Note: the PDK is modified. The flow below ran on ASAP7 with modified .lib files, in which the cells' delays, pin capacitances and power were randomly rescaled. The results are therefore not those of the original ASAP7. The other PDK files (.lef, .gds, wire RC) are unchanged.

$ cat src/rtl/pifo_pop_collector.sv
// rtl/pifo_pop_collector.sv - merges per-lane PIFO pop results into one FWFT stream with outstanding-pop tracking
//
// Collects up to LEVEL level-0 pop results per cycle into a flop-based ring
// buffer, in ascending lane order, and presents the head entry as a
// first-word-fall-through valid/ready stream. Also tracks outstanding pops
// per tree and raises sticky overflow / unexpected-result flags.
//
// Ports:
//   i_clk, i_arst_n            clock, asynchronous active-low reset
//   i_pop_req[l]               lane l issued a pop request for tree i_pop_req_tree_id[l]
//   i_is_level0_pop[l]         lane l delivers a result (i_tree_id[l], i_pop_data[l])
//   o_valid/i_ready            head entry handshake
//   o_tree_id/o_data           head entry contents
//   o_empty_pop                head data is all-ones (tree was empty)
//   o_count                    buffer occupancy
//   o_outstanding[t]           outstanding pops for tree t
//   o_overflow/o_unexpected    sticky error flags, cleared by i_clr_err
module pifo_pop_collector #(
  parameter int PTW      = 16,
  parameter int MTW      = 0,
  parameter int LEVEL    = 4,
  parameter int TREE_NUM = 4,
  parameter int DEPTH    = 16,
  parameter int CNTW     = 8,
  localparam int TREE_NUM_BITS = $clog2(TREE_NUM),
  localparam int DW            = MTW + PTW,
  localparam int AW            = $clog2(DEPTH)
) (
  input  logic                     i_clk,
  input  logic                     i_arst_n,
  input  logic [LEVEL-1:0]         i_pop_req,
  input  logic [TREE_NUM_BITS-1:0] i_pop_req_tree_id [0:LEVEL-1],
  input  logic [LEVEL-1:0]         i_is_level0_pop,
  input  logic [TREE_NUM_BITS-1:0] i_tree_id [0:LEVEL-1],
  input  logic [DW-1:0]            i_pop_data [0:LEVEL-1],
  output logic                     o_valid,
  input  logic                     i_ready,
  output logic [TREE_NUM_BITS-1:0] o_tree_id,
  output logic [DW-1:0]            o_data,
  output logic                     o_empty_pop,
  output logic [AW:0]              o_count,
  output logic [CNTW-1:0]          o_outstanding [0:TREE_NUM-1],
  output logic                     o_overflow,
  output logic                     o_unexpected,
  input  logic                     i_clr_err
);

  localparam int CMAX = (1 << CNTW) - 1;

  logic [TREE_NUM_BITS-1:0] r_mem_tid  [0:DEPTH-1];
  logic [DW-1:0]            r_mem_data [0:DEPTH-1];
  logic [AW-1:0]            r_wr_ptr;
  logic [AW-1:0]            r_rd_ptr;
  logic [AW:0]              r_count;
  logic [CNTW-1:0]          r_outstanding [0:TREE_NUM-1];
  logic                     r_overflow;
  logic                     r_unexpected;

  logic [AW:0]              w_free;
  logic [AW:0]              w_wr_cnt;
  logic [LEVEL-1:0]         w_wen;
  logic [AW-1:0]            w_waddr [0:LEVEL-1];
  logic                     w_drop;
  logic                     w_fire;
  logic signed [CNTW+1:0]   w_sum [0:TREE_NUM-1];
  logic [CNTW-1:0]          w_out_nxt [0:TREE_NUM-1];
  logic                     w_unexp;

  // Lane packing: each active lane takes the next slot after the lanes below
  // it. Space is judged from the registered count only, so a same-cycle pop
  // never makes room for a write.
  always_comb begin
    w_free   = (AW+1)'(DEPTH) - r_count;
    w_wr_cnt = '0;
    w_drop   = 1'b0;
    w_wen    = '0;
    for (int l = 0; l < LEVEL; l++) begin
      w_waddr[l] = r_wr_ptr + w_wr_cnt[AW-1:0];
      if (i_is_level0_pop[l]) begin
        if (w_wr_cnt < w_free) begin
          w_wen[l] = 1'b1;
          w_wr_cnt = w_wr_cnt + (AW+1)'(1);
        end else begin
          w_drop = 1'b1;
        end
      end
    end
  end

  // Outstanding counters: dropped results still decrement, since the pop
  // request they answer has completed either way.
  always_comb begin
    w_unexp = 1'b0;
    for (int t = 0; t < TREE_NUM; t++) begin
      w_sum[t] = signed'({2'b00, r_outstanding[t]});
      for (int l = 0; l < LEVEL; l++) begin
        if (i_pop_req[l] && (i_pop_req_tree_id[l] == TREE_NUM_BITS'(t)))
          w_sum[t] = w_sum[t] + (CNTW+2)'(1);
        if (i_is_level0_pop[l] && (i_tree_id[l] == TREE_NUM_BITS'(t)))
          w_sum[t] = w_sum[t] - (CNTW+2)'(1);
      end
      if (w_sum[t] < 0) begin
        w_out_nxt[t] = '0;
        w_unexp      = 1'b1;
      end else if (w_sum[t] > CMAX) begin
        w_out_nxt[t] = '1;
      end else begin
        w_out_nxt[t] = w_sum[t][CNTW-1:0];
      end
    end
  end

  assign w_fire = o_valid & i_ready;

  always_ff @(posedge i_clk or negedge i_arst_n) begin
    if (!i_arst_n) begin
      r_wr_ptr     <= '0;
      r_rd_ptr     <= '0;
      r_count      <= '0;
      r_overflow   <= 1'b0;
      r_unexpected <= 1'b0;
      for (int d = 0; d < DEPTH; d++) begin
        r_mem_tid[d]  <= '0;
        r_mem_data[d] <= '0;
      end
      for (int t = 0; t < TREE_NUM; t++) r_outstanding[t] <= '0;
    end else begin
      for (int l = 0; l < LEVEL; l++) begin
        if (w_wen[l]) begin
          r_mem_tid[w_waddr[l]]  <= i_tree_id[l];
          r_mem_data[w_waddr[l]] <= i_pop_data[l];
        end
      end
      r_wr_ptr <= r_wr_ptr + w_wr_cnt[AW-1:0];
      if (w_fire) r_rd_ptr <= r_rd_ptr + AW'(1);
      r_count <= r_count + w_wr_cnt - (AW+1)'(w_fire);
      for (int t = 0; t < TREE_NUM; t++) r_outstanding[t] <= w_out_nxt[t];
      // A new error in the clearing cycle wins over the clear.
      r_overflow   <= w_drop  | (r_overflow   & ~i_clr_err);
      r_unexpected <= w_unexp | (r_unexpected & ~i_clr_err);
    end
  end

  assign o_valid      = (r_count != '0);
  assign o_tree_id    = r_mem_tid[r_rd_ptr];
  assign o_data       = r_mem_data[r_rd_ptr];
  assign o_empty_pop  = &o_data;
  assign o_count      = r_count;
  assign o_overflow   = r_overflow;
  assign o_unexpected = r_unexpected;

  always_comb begin
    for (int t = 0; t < TREE_NUM; t++) o_outstanding[t] = r_outstanding[t];
  end

endmodule

$ cat config.mk
export PLATFORM = asap7
export DESIGN_NAME = pifo_pop_collector
export DESIGN_NICKNAME = d
export VERILOG_FILES = /design/src/rtl/pifo_pop_collector.sv
export SDC_FILE = /design/constraint.sdc
export NUM_CORES = 2
export LEC_CHECK = 0
export BC_NLDM_LIB_FILES = /design/modified/asap7sc7p5t_AO_RVT_FF_nldm_211120.lib /design/modified/asap7sc7p5t_INVBUF_RVT_FF_nldm_220122.lib /design/modified/asap7sc7p5t_OA_RVT_FF_nldm_211120.lib /design/modified/asap7sc7p5t_SIMPLE_RVT_FF_nldm_211120.lib /design/modified/asap7sc7p5t_SEQ_RVT_FF_nldm_220123.lib
export BUFFER_PORTS_ARGS = -buffer_cell BUFx2_ASAP7_75t_R
export CAP_MARGIN = 30
export CORE_UTILIZATION = 63
export CORNER = BC
export DETAILED_ROUTE_END_ITERATION = 8
export MAX_ROUTING_LAYER = M5
export PLACE_DENSITY = 0.83
export SYNTH_ARGS = -nofsm -noshare
export SYNTH_HDL_FRONTEND = slang
export SYNTH_SLANG_ARGS = --single-unit
$ cat constraint.sdc
# times in ps, capacitances in fF
create_clock -name i_clk -period 1280 [get_ports i_clk]
set_input_delay 128 -clock i_clk [delete_from_list [all_inputs] [get_ports i_clk]]
set_output_delay 128 -clock i_clk [all_outputs]
set_load 1 [all_outputs]
$ cat asap7_excerpts/config.mk
# Some lines of asap7/config.mk
# A value set with ?= is a default, which the design's own settings replace.
export DONT_USE_CELLS          = *x1p*_ASAP7* *xp*_ASAP7*
export DONT_USE_CELLS          += SDF* ICG*
export PLACE_DENSITY ?= 0.60
export MIN_ROUTING_LAYER       ?= M2
export MIN_CLK_ROUTING_LAYER   ?= M4
export MAX_ROUTING_LAYER       ?= M7
$ cat asap7_excerpts/tech.lef
# Some lines of asap7/lef/asap7_tech_1x_201209.lef
LAYER M2
  TYPE ROUTING ;
  DIRECTION HORIZONTAL ;
  WIDTH 0.018 ;
  PITCH 0.045 0.036 ;
END M2
LAYER M3
  TYPE ROUTING ;
  DIRECTION VERTICAL ;
  PITCH 0.036 ;
  WIDTH 0.018 ;
END M3
LAYER M4
  TYPE ROUTING ;
  DIRECTION HORIZONTAL ;
  PITCH 0.048 ;
  WIDTH 0.024 ;
END M4
LAYER M5
  TYPE ROUTING ;
  DIRECTION VERTICAL ;
  PITCH 0.048 ;
  WIDTH 0.024 ;
END M5
LAYER M6
  TYPE ROUTING ;
  DIRECTION HORIZONTAL ;
  PITCH 0.064 ;
  WIDTH 0.032 ;
END M6
LAYER M7
  TYPE ROUTING ;
  DIRECTION VERTICAL ;
  PITCH 0.064 ;
  WIDTH 0.032 ;
  TYPE ROUTING ;
  DIRECTION VERTICAL ;
END M7
# Some lines of asap7/lef/asap7sc7p5t_28_R_1x_220121a.lef
SITE asap7sc7p5t
  CLASS CORE ;
  SIZE 0.054 BY 0.270 ;
END asap7sc7p5t
$ cat asap7_excerpts/setRC.tcl
# Some lines of asap7/setRC.tcl
# Resistance in kohm and capacitance in fF, per um of wire. Final timing uses extracted values instead.
set_layer_rc -layer M2 -resistance 4.62311E-02 -capacitance 1.84542E-01
set_layer_rc -layer M3 -resistance 3.63251E-02 -capacitance 1.53955E-01
set_layer_rc -layer M4 -resistance 2.03083E-02 -capacitance 1.89434E-01
set_layer_rc -layer M5 -resistance 1.93005E-02 -capacitance 1.71593E-01
set_layer_rc -layer M6 -resistance 1.18619E-02 -capacitance 1.76146E-01
set_layer_rc -layer M7 -resistance 1.25311E-02 -capacitance 1.47030E-01
set_wire_rc -signal -resistance 3.23151E-02 -capacitance 1.73323E-01
set_wire_rc -clock -resistance 5.13971E-02 -capacitance 1.44549E-01
$ cat asap7_excerpts/modified/cells.lib
/* modified .lib: these are not the original PDK's values */
/* An excerpt, not the whole library; the values are the modified ones that the flow read. It holds,
   for a selection of cell families, the type with the most instances after synthesis. It also
   covers part of the worst setup path after synthesis. Delay tables are given for some arcs of that
   path, cut to the rows and columns near its slews and loads. Where several tables fit an arc's
   edges, the slowest sets its delay; tables that set no delay on this path are left out. Further
   tables are examples, with their first few index points only. Units and nominal conditions, the
   same in each file, are given once. Other cells, attributes and tables are omitted. */
/* /design/modified/asap7sc7p5t_AO_RVT_FF_nldm_211120.lib (modified) */
library (asap7sc7p5t_AO_RVT_FF_nldm_211120) {
  delay_model : table_lookup;
  capacitive_load_unit (1,ff);
  leakage_power_unit : "1pW";
  time_unit : "1ps";
  voltage_unit : "1V";
  nom_voltage : 0.77;
  lu_table_template (delay_template_7x7_x1) {
    variable_1 : input_net_transition;
    variable_2 : total_output_net_capacitance;
  }
  power_lut_template (power_template_7x7_x1) {
    variable_1 : input_transition_time;
    variable_2 : total_output_net_capacitance;
  }
  cell (AO21x1_ASAP7_75t_R) {
    area : 0.08748;
    pin (Y) {
      direction : output;
      function : "(A1 * A2) + (B)";
      timing () {
        related_pin : "B";
        timing_sense : positive_unate;
        timing_type : combinational;
        when : "(!A1 * A2)";
        cell_rise (delay_template_7x7_x1) {
          index_1 ("20, 40");
          index_2 ("0.72, 1.44, 2.88");
          values ( \
            "10.465, 12.0776, 15.0547", \
            "12.5962, 14.2159, 17.1863" \
          );
        }
      }
    }
    pin (A1) {
      direction : input;
      capacitance : 0.76261;
    }
    pin (A2) {
      direction : input;
      capacitance : 0.780033;
    }
    pin (B) {
      direction : input;
      capacitance : 0.780389;
    }
  }
  cell (AO221x1_ASAP7_75t_R) {
    area : 0.1458;
    leakage_power () {
      value : 49.6858;
    }
    pin (Y) {
      direction : output;
      function : "(A1 * A2) + (B1 * B2) + (C)";
      internal_power () {
        related_pin : "C";
        when : "(!A1 * !A2 * !B1 * !B2)";
        rise_power (power_template_7x7_x1) {
          index_1 ("5, 10, 20");
          index_2 ("0.72, 1.44");
          values ( \
            "0.0904273, 0.0940495", \
            "0.0877745, 0.0912274", \
            "0.0850121, 0.0865539" \
          );
        }
      }
    }
    pin (A1) {
      direction : input;
      capacitance : 0.64501;
    }
    pin (A2) {
      direction : input;
      capacitance : 0.602961;
    }
    pin (B1) {
      direction : input;
      capacitance : 0.701635;
    }
    pin (B2) {
      direction : input;
      capacitance : 0.661231;
    }
    pin (C) {
      direction : input;
      capacitance : 0.657327;
    }
  }
}
/* /design/modified/asap7sc7p5t_INVBUF_RVT_FF_nldm_220122.lib (modified) */
library (asap7sc7p5t_INVBUF_RVT_FF_nldm_211120) {
  lu_table_template (delay_template_7x7_x1) {
    variable_1 : input_net_transition;
    variable_2 : total_output_net_capacitance;
  }
  cell (BUFx2_ASAP7_75t_R) {
    area : 0.0729;
    leakage_power () {
      value : 55.6663;
    }
    pin (Y) {
      direction : output;
      function : "A";
    }
    pin (A) {
      direction : input;
      capacitance : 0.628976;
    }
  }
  cell (BUFx3_ASAP7_75t_R) {
    area : 0.08748;
    pin (Y) {
      direction : output;
      function : "A";
      timing () {
        related_pin : "A";
        timing_sense : positive_unate;
        timing_type : combinational;
        cell_fall (delay_template_7x7_x1) {
          index_1 ("5, 10");
          index_2 ("5.76, 11.52");
          values ( \
            "12.0465, 15.5489", \
            "13.2206, 16.7243" \
          );
        }
      }
    }
    pin (A) {
      direction : input;
      capacitance : 0.755929;
    }
  }
  cell (INVx1_ASAP7_75t_R) {
    area : 0.04374;
    leakage_power () {
      value : 22.5052;
    }
    pin (Y) {
      direction : output;
      function : "!A";
    }
    pin (A) {
      direction : input;
      capacitance : 0.74525;
    }
  }
  cell (INVx2_ASAP7_75t_R) {
    area : 0.05832;
    pin (Y) {
      direction : output;
      function : "!A";
      timing () {
        related_pin : "A";
        timing_sense : negative_unate;
        timing_type : combinational;
        cell_rise (delay_template_7x7_x1) {
          index_1 ("5, 10, 20");
          index_2 ("1.44, 2.88, 5.76");
          values ( \
            "4.25531, 5.94655, 9.31213", \
            "5.46138, 7.42046, 10.7274", \
            "7.18529, 9.79872, 13.7798" \
          );
        }
      }
    }
    pin (A) {
      direction : input;
      capacitance : 1.43929;
    }
  }
}
/* /design/modified/asap7sc7p5t_OA_RVT_FF_nldm_211120.lib (modified) */
library (asap7sc7p5t_OA_RVT_FF_nldm_211120) {
  lu_table_template (delay_template_7x7_x1) {
    variable_1 : input_net_transition;
    variable_2 : total_output_net_capacitance;
  }
  power_lut_template (power_template_7x7_x1) {
    variable_1 : input_transition_time;
    variable_2 : total_output_net_capacitance;
  }
  cell (OA211x2_ASAP7_75t_R) {
    area : 0.11664;
    leakage_power () {
      value : 94.4882;
    }
    pin (Y) {
      direction : output;
      function : "(A1 * B * C) + (A2 * B * C)";
      timing () {
        related_pin : "A1";
        timing_sense : positive_unate;
        timing_type : combinational;
        cell_rise (delay_template_7x7_x1) {
          index_1 ("10, 20");
          index_2 ("1.44, 2.88");
          values ( \
            "15.9996, 18.147", \
            "18.1043, 20.3038" \
          );
        }
      }
      internal_power () {
        related_pin : "C";
        when : "(!A1 * A2 * B)";
        rise_power (power_template_7x7_x1) {
          index_1 ("5, 10, 20");
          index_2 ("1.44, 2.88, 5.76");
          values ( \
            "0.282989, 0.290387, 0.301773", \
            "0.280365, 0.287512, 0.298997", \
            "0.277107, 0.283146, 0.286668" \
          );
        }
      }
    }
    pin (A1) {
      direction : input;
      capacitance : 0.481638;
    }
    pin (A2) {
      direction : input;
      capacitance : 0.507673;
    }
    pin (B) {
      direction : input;
      capacitance : 0.388945;
    }
    pin (C) {
      direction : input;
      capacitance : 0.398062;
    }
  }
}
/* /design/modified/asap7sc7p5t_SIMPLE_RVT_FF_nldm_211120.lib (modified) */
library (asap7sc7p5t_SIMPLE_RVT_FF_nldm_250407) {
  lu_table_template (delay_template_7x7) {
    variable_1 : input_net_transition;
    variable_2 : total_output_net_capacitance;
  }
  cell (AND3x1_ASAP7_75t_R) {
    area : 0.08748;
    cell_leakage_power : 42.5583;
    leakage_power () {
      value : 42.5583;
    }
    pin (Y) {
      direction : output;
      function : "(A * B * C)";
    }
    pin (A) {
      direction : input;
      capacitance : 0.738254;
    }
    pin (B) {
      direction : input;
      capacitance : 0.692065;
    }
    pin (C) {
      direction : input;
      capacitance : 0.729321;
    }
  }
  cell (AND3x4_ASAP7_75t_R) {
    area : 0.20412;
    pin (Y) {
      direction : output;
      function : "(A * B * C)";
      timing () {
        related_pin : "A";
        timing_sense : positive_unate;
        timing_type : combinational;
        cell_rise (delay_template_7x7) {
          index_1 ("5, 10");
          index_2 ("2.88, 5.76");
          values ( \
            "20.23, 23.389", \
            "21.6954, 24.8531" \
          );
        }
      }
    }
    pin (A) {
      direction : input;
      capacitance : 1.22634;
    }
    pin (B) {
      direction : input;
      capacitance : 1.176;
    }
    pin (C) {
      direction : input;
      capacitance : 1.21609;
    }
  }
  cell (MAJx2_ASAP7_75t_R) {
    area : 0.13122;
    cell_leakage_power : 75.4583;
    leakage_power () {
      value : 75.4583;
    }
    pin (Y) {
      direction : output;
      function : "(A * B) + (A * C) + (B * C)";
      timing () {
        related_pin : "A";
        timing_sense : positive_unate;
        timing_type : combinational;
        cell_rise (delay_template_7x7) {
          index_1 ("5, 10");
          index_2 ("1.44, 2.88, 5.76");
          values ( \
            "17.5831, 20.3034, 24.9571", \
            "19.1113, 21.8274, 26.4698" \
          );
        }
      }
    }
    pin (A) {
      direction : input;
      capacitance : 0.811909;
    }
    pin (B) {
      direction : input;
      capacitance : 1.53836;
    }
    pin (C) {
      direction : input;
      capacitance : 1.32478;
    }
  }
  cell (NAND2x1_ASAP7_75t_R) {
    area : 0.08748;
    cell_leakage_power : 60.6089;
    leakage_power () {
      value : 60.6089;
    }
    pin (Y) {
      direction : output;
      function : "(!A) + (!B)";
      timing () {
        related_pin : "A";
        timing_sense : negative_unate;
        timing_type : combinational;
        cell_rise (delay_template_7x7) {
          index_1 ("5, 10");
          index_2 ("0.72, 1.44");
          values ( \
            "7.28964, 9.17177", \
            "8.83034, 10.7237" \
          );
        }
      }
    }
    pin (A) {
      direction : input;
      capacitance : 1.0574;
    }
    pin (B) {
      direction : input;
      capacitance : 1.05894;
    }
  }
  cell (NOR2x1_ASAP7_75t_R) {
    area : 0.08748;
    cell_leakage_power : 36.6983;
    leakage_power () {
      value : 36.6983;
    }
    pin (Y) {
      direction : output;
      function : "(!A * !B)";
    }
    pin (A) {
      direction : input;
      capacitance : 0.99139;
    }
    pin (B) {
      direction : input;
      capacitance : 1.00481;
    }
  }
  cell (NOR3x2_ASAP7_75t_R) {
    area : 0.2916;
    pin (Y) {
      direction : output;
      function : "(!A * !B * !C)";
      timing () {
        related_pin : "B";
        timing_sense : negative_unate;
        timing_type : combinational;
        cell_fall (delay_template_7x7) {
          index_1 ("5, 10, 20, 40");
          index_2 ("2.88, 5.76, 11.52");
          values ( \
            "8.30288, 11.1354, 16.6378", \
            "9.47992, 12.3386, 17.8698", \
            "11.799, 14.8024, 20.3863", \
            "15.1121, 19.0059, 25.3886" \
          );
        }
      }
    }
    pin (A) {
      direction : input;
      capacitance : 2.63943;
    }
    pin (B) {
      direction : input;
      capacitance : 2.58025;
    }
    pin (C) {
      direction : input;
      capacitance : 2.39501;
    }
  }
  cell (OR3x1_ASAP7_75t_R) {
    area : 0.08748;
    cell_leakage_power : 51.6928;
    leakage_power () {
      value : 51.6928;
    }
    pin (Y) {
      direction : output;
      function : "(A) + (B) + (C)";
      timing () {
        related_pin : "A";
        timing_sense : positive_unate;
        timing_type : combinational;
        cell_rise (delay_template_7x7) {
          index_1 ("5, 10, 20");
          index_2 ("0.72, 1.44");
          values ( \
            "6.89002, 8.32561", \
            "7.86062, 9.29803", \
            "9.18638, 10.6445" \
          );
        }
      }
    }
    pin (A) {
      direction : input;
      capacitance : 0.797508;
    }
    pin (B) {
      direction : input;
      capacitance : 0.748088;
    }
    pin (C) {
      direction : input;
      capacitance : 0.788447;
    }
  }
  cell (TIEHIx1_ASAP7_75t_R) {
    area : 0.04374;
    cell_leakage_power : 0.527556;
    leakage_power () {
      value : 0.527556;
    }
    pin (H) {
      direction : output;
      function : "1";
    }
  }
  cell (XNOR2x2_ASAP7_75t_R) {
    area : 0.16038;
    cell_leakage_power : 86.4444;
    leakage_power () {
      value : 86.4444;
    }
    pin (Y) {
      direction : output;
      function : "(A * B) + (!A * !B)";
    }
    pin (A) {
      direction : input;
      capacitance : 1.13635;
    }
    pin (B) {
      direction : input;
      capacitance : 1.06506;
    }
  }
  cell (XOR2x2_ASAP7_75t_R) {
    area : 0.16038;
    pin (Y) {
      direction : output;
      function : "(A * !B) + (!A * B)";
      timing () {
        related_pin : "A";
        timing_sense : non_unate;
        timing_type : combinational;
        cell_rise (delay_template_7x7) {
          index_1 ("10, 20");
          index_2 ("2.88, 5.76, 11.52");
          values ( \
            "18.2112, 21.1619, 26.4748", \
            "19.924, 22.8765, 28.1908" \
          );
        }
      }
    }
    pin (A) {
      direction : input;
      capacitance : 1.04562;
    }
    pin (B) {
      direction : input;
      capacitance : 1.13583;
    }
  }
}
/* /design/modified/asap7sc7p5t_SEQ_RVT_FF_nldm_220123.lib (modified) */
library (asap7sc7p5t_SEQ_RVT_FF_nldm_220123) {
  lu_table_template (delay_template_7x7) {
    variable_1 : input_net_transition;
    variable_2 : total_output_net_capacitance;
  }
  power_lut_template (passive_power_template_7x1) {
    variable_1 : input_transition_time;
  }
  cell (DFFASRHQNx1_ASAP7_75t_R) {
    area : 0.37908;
    leakage_power () {
      value : 101.056;
    }
    pin (QN) {
      direction : output;
      function : "IQN";
      timing () {
        related_pin : "CLK";
        timing_sense : non_unate;
        timing_type : rising_edge;
        cell_rise (delay_template_7x7) {
          index_1 ("5, 10");
          index_2 ("0.72, 1.44, 2.88");
          values ( \
            "36.205, 39.6663, 45.3793", \
            "37.6898, 41.161, 46.8767" \
          );
        }
      }
    }
    pin (CLK) {
      direction : input;
      capacitance : 0.56353;
      internal_power () {
        when : "(!D * !RESETN * !SETN * !QN)";
        rise_power (passive_power_template_7x1) {
          index_1 ("5, 10, 20");
          values ( \
            "0.244185, 0.240652, 0.23723" \
          );
        }
      }
    }
    pin (D) {
      direction : input;
      capacitance : 0.69824;
    }
    pin (RESETN) {
      direction : input;
      capacitance : 0.899258;
    }
    pin (SETN) {
      direction : input;
      capacitance : 1.3042;
    }
    ff (IQN,IQNN) {
      clear : "!SETN";
      clocked_on : "CLK";
      next_state : "!D";
      preset : "!RESETN";
    }
  }
}
# results with the modified .lib
=== After elaboration in Yosys (flattened, before gate mapping) ===
Index checks and enable logic that the tools add are counted.

* Order comparisons: 21
* Reductions and logical operators: 46
* Equality and inequality tests: 24
* Mux-type cells: 106
* Bitwise logic cells: 11
* $add $sub $neg: 43

{| class="wikitable"
|+ Operators by type and width
! operator !! number
|-
| bitwise mux 256 bit || 4
|-
| 2-to-1 mux 256 bit || 4
|-
| 2-to-1 mux 10 bit || 28
|-
| demux 16 bit (select 4 bit) || 4
|-
| subtractor 10 x 2 -> 10 bit (second input constant) || 16
|-
| bitwise mux 32 bit || 4
|-
| 2-to-1 mux 32 bit || 4
|-
| adder 10 x 2 -> 10 bit (second input constant) || 12
|-
| 2-to-1 mux 16 bit || 6
|-
| binary-select mux 16 bit (select 4 bit) || 1
|-
| 2-to-1 mux 8 bit || 8
|-
| > comparator 10 x 9 -> 1 bit (second input constant) || 4
|-
| < comparator 10 x 1 -> 1 bit (second input constant) || 4
|-
| adder 8 x 1 -> 9 bit (second input constant) || 4
|-
| logical AND 1 bit || 36
|-
| 2-to-1 mux 9 bit || 4
|-
| 2-to-1 mux 5 bit || 7
|-
| demux 2 bit (select 4 bit) || 4
|-
| equality test 2 bit (second input constant) || 16
|-
| greater-or-equal comparator 5 bit (second input constant) || 5
|-
| inverter 4 -> 5 bit || 5
|-
| 2-to-1 mux 1 bit || 21
|-
| < comparator 5 x 1 -> 1 bit (second input constant) || 4
|-
| adder 4 bit || 4
|-
| other kinds (16) || 42
|}

* Register bits after elaboration: 335
* Bits of input ports: 92

=== Logic depth before layout (Yosys ltp) ===
* Depth after elaboration: 23
* Depth in mapped cells: 21
* Mapped depth without buffers: 16

=== Least setup slack after synthesis ===
Ideal clock, no wire load.

* Path kind: input port to flip-flop
* Start: input port i_pop_req_tree_id[5] (netlist bit)
* End: register r_outstanding (netlist bit o_outstanding[28])
* Data required time: 1265.6 ps
* Arrival time: 463.9 ps
* Setup time: 14.4 ps
* Path slack: 801.7 ps
* Buffers on the path: 3
* Stages on the path: 18
* Cells stage by stage: BUFx3 > INVx2 > AND3x2 > BUFx6f > AND4x2 > NOR3x2 > AND2x2 > AO21x1 > XOR2x2 > AND4x1 > AO21x1 > XOR2x2 > AO32x1 > AND5x2 > AND2x4 > OA211x2 > BUFx6f > AND3x4

{| class="wikitable"
|+ RTL lines
! what !! RTL line !! RTL
|-
| start: declaration || 32 || <nowiki>input logic [TREE_NUM_BITS-1:0] i_pop_req_tree_id [0:LEVEL-1],</nowiki>
|-
| end: declaration || 55 || <nowiki>logic [CNTW-1:0] r_outstanding [0:TREE_NUM-1];</nowiki>
|}

=== Worst setup path in the final report ===
* Start: register r_rd_ptr[1]
* End: output port o_empty_pop

* Longest elaborated chain between the ends: 5

{| class="wikitable"
|+ Ends and longest elaborated chain
! what !! RTL line !! RTL
|-
| start: declaration || 53 || <nowiki>logic [AW-1:0] r_rd_ptr;</nowiki>
|-
| start signal: assignment || 135 || <nowiki>if (w_fire) r_rd_ptr <= r_rd_ptr + AW'(1);</nowiki>
|-
| inverter 4 -> 5 bit (not written as such) || 146 || <nowiki>assign o_data = r_mem_data[r_rd_ptr];</nowiki>
|-
| binary-select mux 16 bit (select 4 bit) || 146 ||
|-
| 2-to-1 mux 16 bit (not written as such) (2 in series) || 146 ||
|-
| AND reduction 16 bit || 147 || <nowiki>assign o_empty_pop = &o_data;</nowiki>
|-
| end: declaration || 40 || <nowiki>output logic o_empty_pop,</nowiki>
|}

No other way between the ends. The select of a mux whose other input is x is not followed.

=== Use of the excerpt's cells after synthesis ===
{| class="wikitable"
|+ Cells by type
! cell !! number !! total area (sq um)
|-
| AO221x1 || 558 || 81.356
|-
| INVx1 || 382 || 16.709
|-
| DFFASRHQNx1 || 335 || 126.992
|-
| OA211x2 || 299 || 34.875
|-
| BUFx2 || 291 || 21.214
|-
| NAND2x1 || 249 || 21.783
|-
| XNOR2x2 || 154 || 24.699
|-
| AND3x1 || 148 || 12.947
|-
| AO21x1 || 143 || 12.510
|-
| OR3x1 || 131 || 11.460
|-
| NOR2x1 || 75 || 6.561
|-
| XOR2x2 || 31 || 4.972
|-
| BUFx3 || 15 || 1.312
|-
| MAJx2 || 10 || 1.312
|-
| INVx2 || 9 || 0.525
|-
| AND3x4 || 4 || 0.816
|-
| NOR3x2 || 1 || 0.292
|-
| TIEHIx1 || 1 || 0.044
|-
| types not in the excerpt (43) || 732 || 89.361
|-
| total || 3568 || 469.738
|}

=== Worst setup path after synthesis, arc by arc ===
Ideal clock, no wire load.

* Path kind: input port to flip-flop
* Arrival at the input port: 128.0 ps

{| class="wikitable"
|+ Arcs
! cell !! pins !! transitions !! input transition (ps) !! fanout !! load (fF) !! cell delay (ps) !! arrival at the output (ps)
|-
| BUFx3 || A->Y || fall->fall || 0.0 || 6 || 5.96 || 11.0 || 139.0
|-
| INVx2 || A->Y || fall->rise || 9.5 || 2 || 1.38 || 5.3 || 144.3
|-
| AND3x2 || B->Y || rise->rise || 6.0 || 4 || 3.32 || 26.1 || 170.3
|-
| BUFx6f || A->Y || rise->rise || 17.1 || 10 || 8.97 || 13.1 || 183.4
|-
| AND4x2 || B->Y || rise->rise || 9.2 || 2 || 3.22 || 31.9 || 215.2
|-
| NOR3x2 || B->Y || rise->fall || 18.8 || 7 || 6.56 || 15.3 || 230.5
|-
| AND2x2 || A->Y || fall->fall || 22.7 || 1 || 0.78 || 20.8 || 251.4
|-
| AO21x1 || A2->Y || fall->fall || 6.5 || 2 || 2.81 || 14.8 || 266.1
|-
| XOR2x2 || A->Y || fall->rise || 12.7 || 5 || 4.70 || 20.5 || 286.7
|-
| AND4x1 || C->Y || rise->rise || 12.2 || 2 || 2.30 || 30.0 || 316.7
|-
| AO21x1 || B->Y || rise->rise || 21.1 || 2 || 2.20 || 13.8 || 330.5
|-
| XOR2x2 || B->Y || rise->rise || 12.4 || 6 || 4.71 || 20.8 || 351.3
|-
| AO32x1 || A2->Y || rise->rise || 12.2 || 1 || 1.17 || 14.9 || 366.2
|-
| AND5x2 || D->Y || rise->rise || 9.4 || 2 || 2.33 || 33.4 || 399.6
|-
| AND2x4 || A->Y || rise->rise || 15.8 || 9 || 5.37 || 19.6 || 419.2
|-
| OA211x2 || A1->Y || rise->rise || 12.9 || 1 || 1.45 || 16.6 || 435.8
|-
| BUFx6f || A->Y || rise->rise || 7.9 || 7 || 5.33 || 9.9 || 445.7
|-
| AND3x4 || A->Y || rise->rise || 6.4 || 1 || 0.70 || 18.2 || 463.9
|}

* Arrival time: 463.9 ps
* Data required time: 1265.6 ps
* Path slack: 801.7 ps

# results with the modified .lib
==> flow_summary.ini <==
[logic_synthesis]
synth.distinct_cells = 61
synthSimpleGateAreaFrac = 0.192
seq_area_frac_synth = 0.270
synth_comb_area_leader = compound AO/OA/AOI/OAI gates
ys.flop_type = DFFASRHQNx1
synth_warnings = 1
synth-xor-area-share = 0.0643
synthAdderAreaFrac = 0.00540
syn_area_um2 = 470
synth_cells = 3568
async_reset_ff_frac = 1.00
synth_compound_area_frac = 0.379
ys_ff_latch = 335
syn_avg_cell_area_um2 = 0.132

[grt]
grt_overflow = 0
grt_use_total = 0.260
grt_max_degree = 136
grt_pass1_vias = 35406
grt_pass1_wl_mm = 21.3

[clocking]
cts_hold_buf = 0
cts.clk_slew.worst_paths_ps = 11
cts_buffer_depth = 3
clock_latency_ps = 55
htree_levels = 1
cts_buffers = 20
cts.sinks = 335
cts_setup_buffers = 0
cts_tree = done
cts_resized = 0
root_buffer = BUFx8

[sta]
relSlewSlack = -0.000909
hold_viol_final = 0
setup_tns_ps = 0
grt_setup_unrepaired = no
min_period_ps = 592
setup_viol = 0
fin_crit_sh = 0.462
drv_slew = 4
tightest_slew_ps = 320
fin_skew_ps = 6.31
max_freq_ghz = 1.69

[layout]
nets = 3869
fin_util = 0.664
final_common_cell = AO221x1
area_growth_pct = 4.15
drive_above_1_share = 0.307
antenna_cells = 0
most-common-layout-cells = 558 x AO221x1, 382 x INVx1, 335 x DFFASRHQNx1, 335 x TIEHIx1, 299 x OA211x2

[setup_path]
crit_buf_inv = 4
cp_slowest_stage_delay_ps = 84
start_kind = flip-flop
cp_top_family = simple AND/OR/NAND/NOR gates
worstSetupPathType = flip-flop to output port
critical-path-slowest-cell = DFFASRHQNx1
cpMostUsedCell = AND3x1
cp_max_fo = 96
worst_ep_required_time_ps = 1152
crit_path_end_kind = output port
path_cells = BUFx6f > INVx1 > BUFx3 > OA211x2 > OR3x1 > AND3x1 > AO21x1 > AND4x1 > AND5x1 > AND3x1 > BUFx2
crit_arrival_ps = 464

[route]
dr_total_vias = 41549
wl_mm = 15.1
via_per_inst = 10.3
ant_nets = 0
wl_per_cell_um = 3.73
drt_iter0_drc = 2295
drt_pass1_iterations = 5
post-route-drc-count = 0

[pwr]
p_leak_uw = 0.185
vdd_ir_drop_max_mv = 3.68
p_per_area_mw_per_mm2 = 6980

[placed_design]
place_hpwl_mm = 9.32
portBuffers = 150
gp_congestion = 0.707

[die]
die_height_um = 29.3
io_pins = 151
core_um2 = 736
floorplan.die_area_um2 = 859
initial_core_util = 0.638
die_w_um = 29.3
rows = 100

[hold_path]
hp-class = flip-flop to flip-flop

[status]
violations = max-slew violations
status = finished with violations

[job]
drv.max_cap_violation_count = 0
-- synthesized netlist by cell type (all sizes together) (3+ instances only) --
library cell | number | area [um^2]
AO221 | 558 | 81.4
INV | 393 | 17.5
DFFASRHQN | 335 | 127
BUF | 315 | 23.9
OA211 | 299 | 34.9
NAND2 | 252 | 22.2
OA21 | 178 | 18.2
XNOR2 | 157 | 25.2
AND3 | 154 | 14.0
AO21 | 143 | 12.5
AND2 | 139 | 12.6
OR3 | 135 | 11.9
NOR2 | 78 | 7.00
OR4 | 47 | 4.80
AO222 | 37 | 6.47
OR2 | 37 | 3.38
OAI21 | 33 | 3.85
AOI21 | 32 | 3.73
XOR2 | 31 | 4.97
AND4 | 29 | 2.97
NAND3 | 23 | 3.82
AND5 | 19 | 3.09
AOI211 | 18 | 3.15
OR5 | 18 | 2.10
AO31 | 16 | 3.73
NOR3 | 15 | 2.54
AO32 | 12 | 1.40
AO211 | 11 | 2.57
MAJ | 10 | 1.31
OA31 | 9 | 1.97
AO22 | 6 | 0.787
AOI221 | 6 | 1.22
FA | 6 | 1.22
AOI22 | 5 | 0.729
OAI22 | 4 | 0.583
OA22 | 3 | 0.437
-- where the power goes --
| part | switching [uW] | leakage, uW | internal [uW] |
|---|---|---|---|
| Sequential | 164 | 0.0205 | 512 |
| Combinational | 1250 | 0.160 | 1140 |
| Clock | 171 | 0.00498 | 173 |
| Total | 1590 | 0.185 | 1830 |
-- state kept, by name, indices dropped and copies added, names as in the netlist --
register,count
o_count,5
o_outstanding,32
o_overflow,1
o_unexpected,1
r_mem_data,256
r_mem_tid,32
r_rd_ptr,4
r_wr_ptr,4
-- final timing paths --
path | startpoint | endpoint | slack [ps] | cells past startpoint
max | r_rd_ptr[1]$_DFFE_PN0P_ | o_empty_pop | 688 | 11
min | r_mem_data[170]$_DFF_PN0_ | r_mem_data[170]$_DFF_PN0_ | 44 | 2
max reg2reg | o_count[0]$_DFF_PN0_ | r_mem_data[93]$_DFF_PN0_ | 710 | 13
min reg2reg | r_mem_data[170]$_DFF_PN0_ | r_mem_data[170]$_DFF_PN0_ | 44 | 2
max in group asynchronous | i_arst_n | r_mem_data[198]$_DFF_PN0_ | 995 | 4
min in group asynchronous | i_arst_n | o_outstanding[15]$_DFF_PN0_ | 67 | 1
-- routing by layer --
metal | share of wire | up-vias | global-route usage | wire length [um]
M1 | - | 13679 | - | -
M2 | 0.24 | 21570 | 0.421 | 3640
M3 | 0.47 | 5439 | 0.405 | 7060
M4 | 0.23 | 861 | 0.0925 | 3460
M5 | 0.060 | 0 | 0.0643 | 909
M6 | 0 | 0 | - | 0
M7 | 0 | - | - | 0
-- cell families (layout without fill, tap and decap cells) --
family	after synthesis	after routing
AOI/OAI and AO/OA	1374	1374
and+or+nand+nor	946	946
buffers and inverters	708	591
DFF	335	335
xor gates and xnor gates	188	188
adders and majority gates	16	16
other	1	335
-- tightest hold or removal path, cell delays in order, from the launching register on --
cell and delay (ps):
DFFASRHQNx1 37, INVx1 6, AO221x1 13
-- metrics by stage --
stage	instance area [um^2]	hold slack, ps	std cells	total power [uW]	setup WS [ps]
final	489	44.1	4036	3420	688
after global routing	489	44.8	4036	3470	691
after CTS	489	44.2	4035	3340	717
after detailed placement	480	43.7	3999	3000	711
after global placement	480	43.7	3997	2970	716
after floorplan	484	42.6	3902	2690	802
-- layout make-up --
cell class                 instances  area, um^2
multi-input combinational       2524         301
fill                            3985         247
sequential                       335         127
inverter                         393        17.5
tie                              335        14.7
timing repair buffer             162        13.1
clock buffer                      31        7.39
tap                              251        7.32
clock inverter                     5        1.04
(Power assumes the default switching activity.)
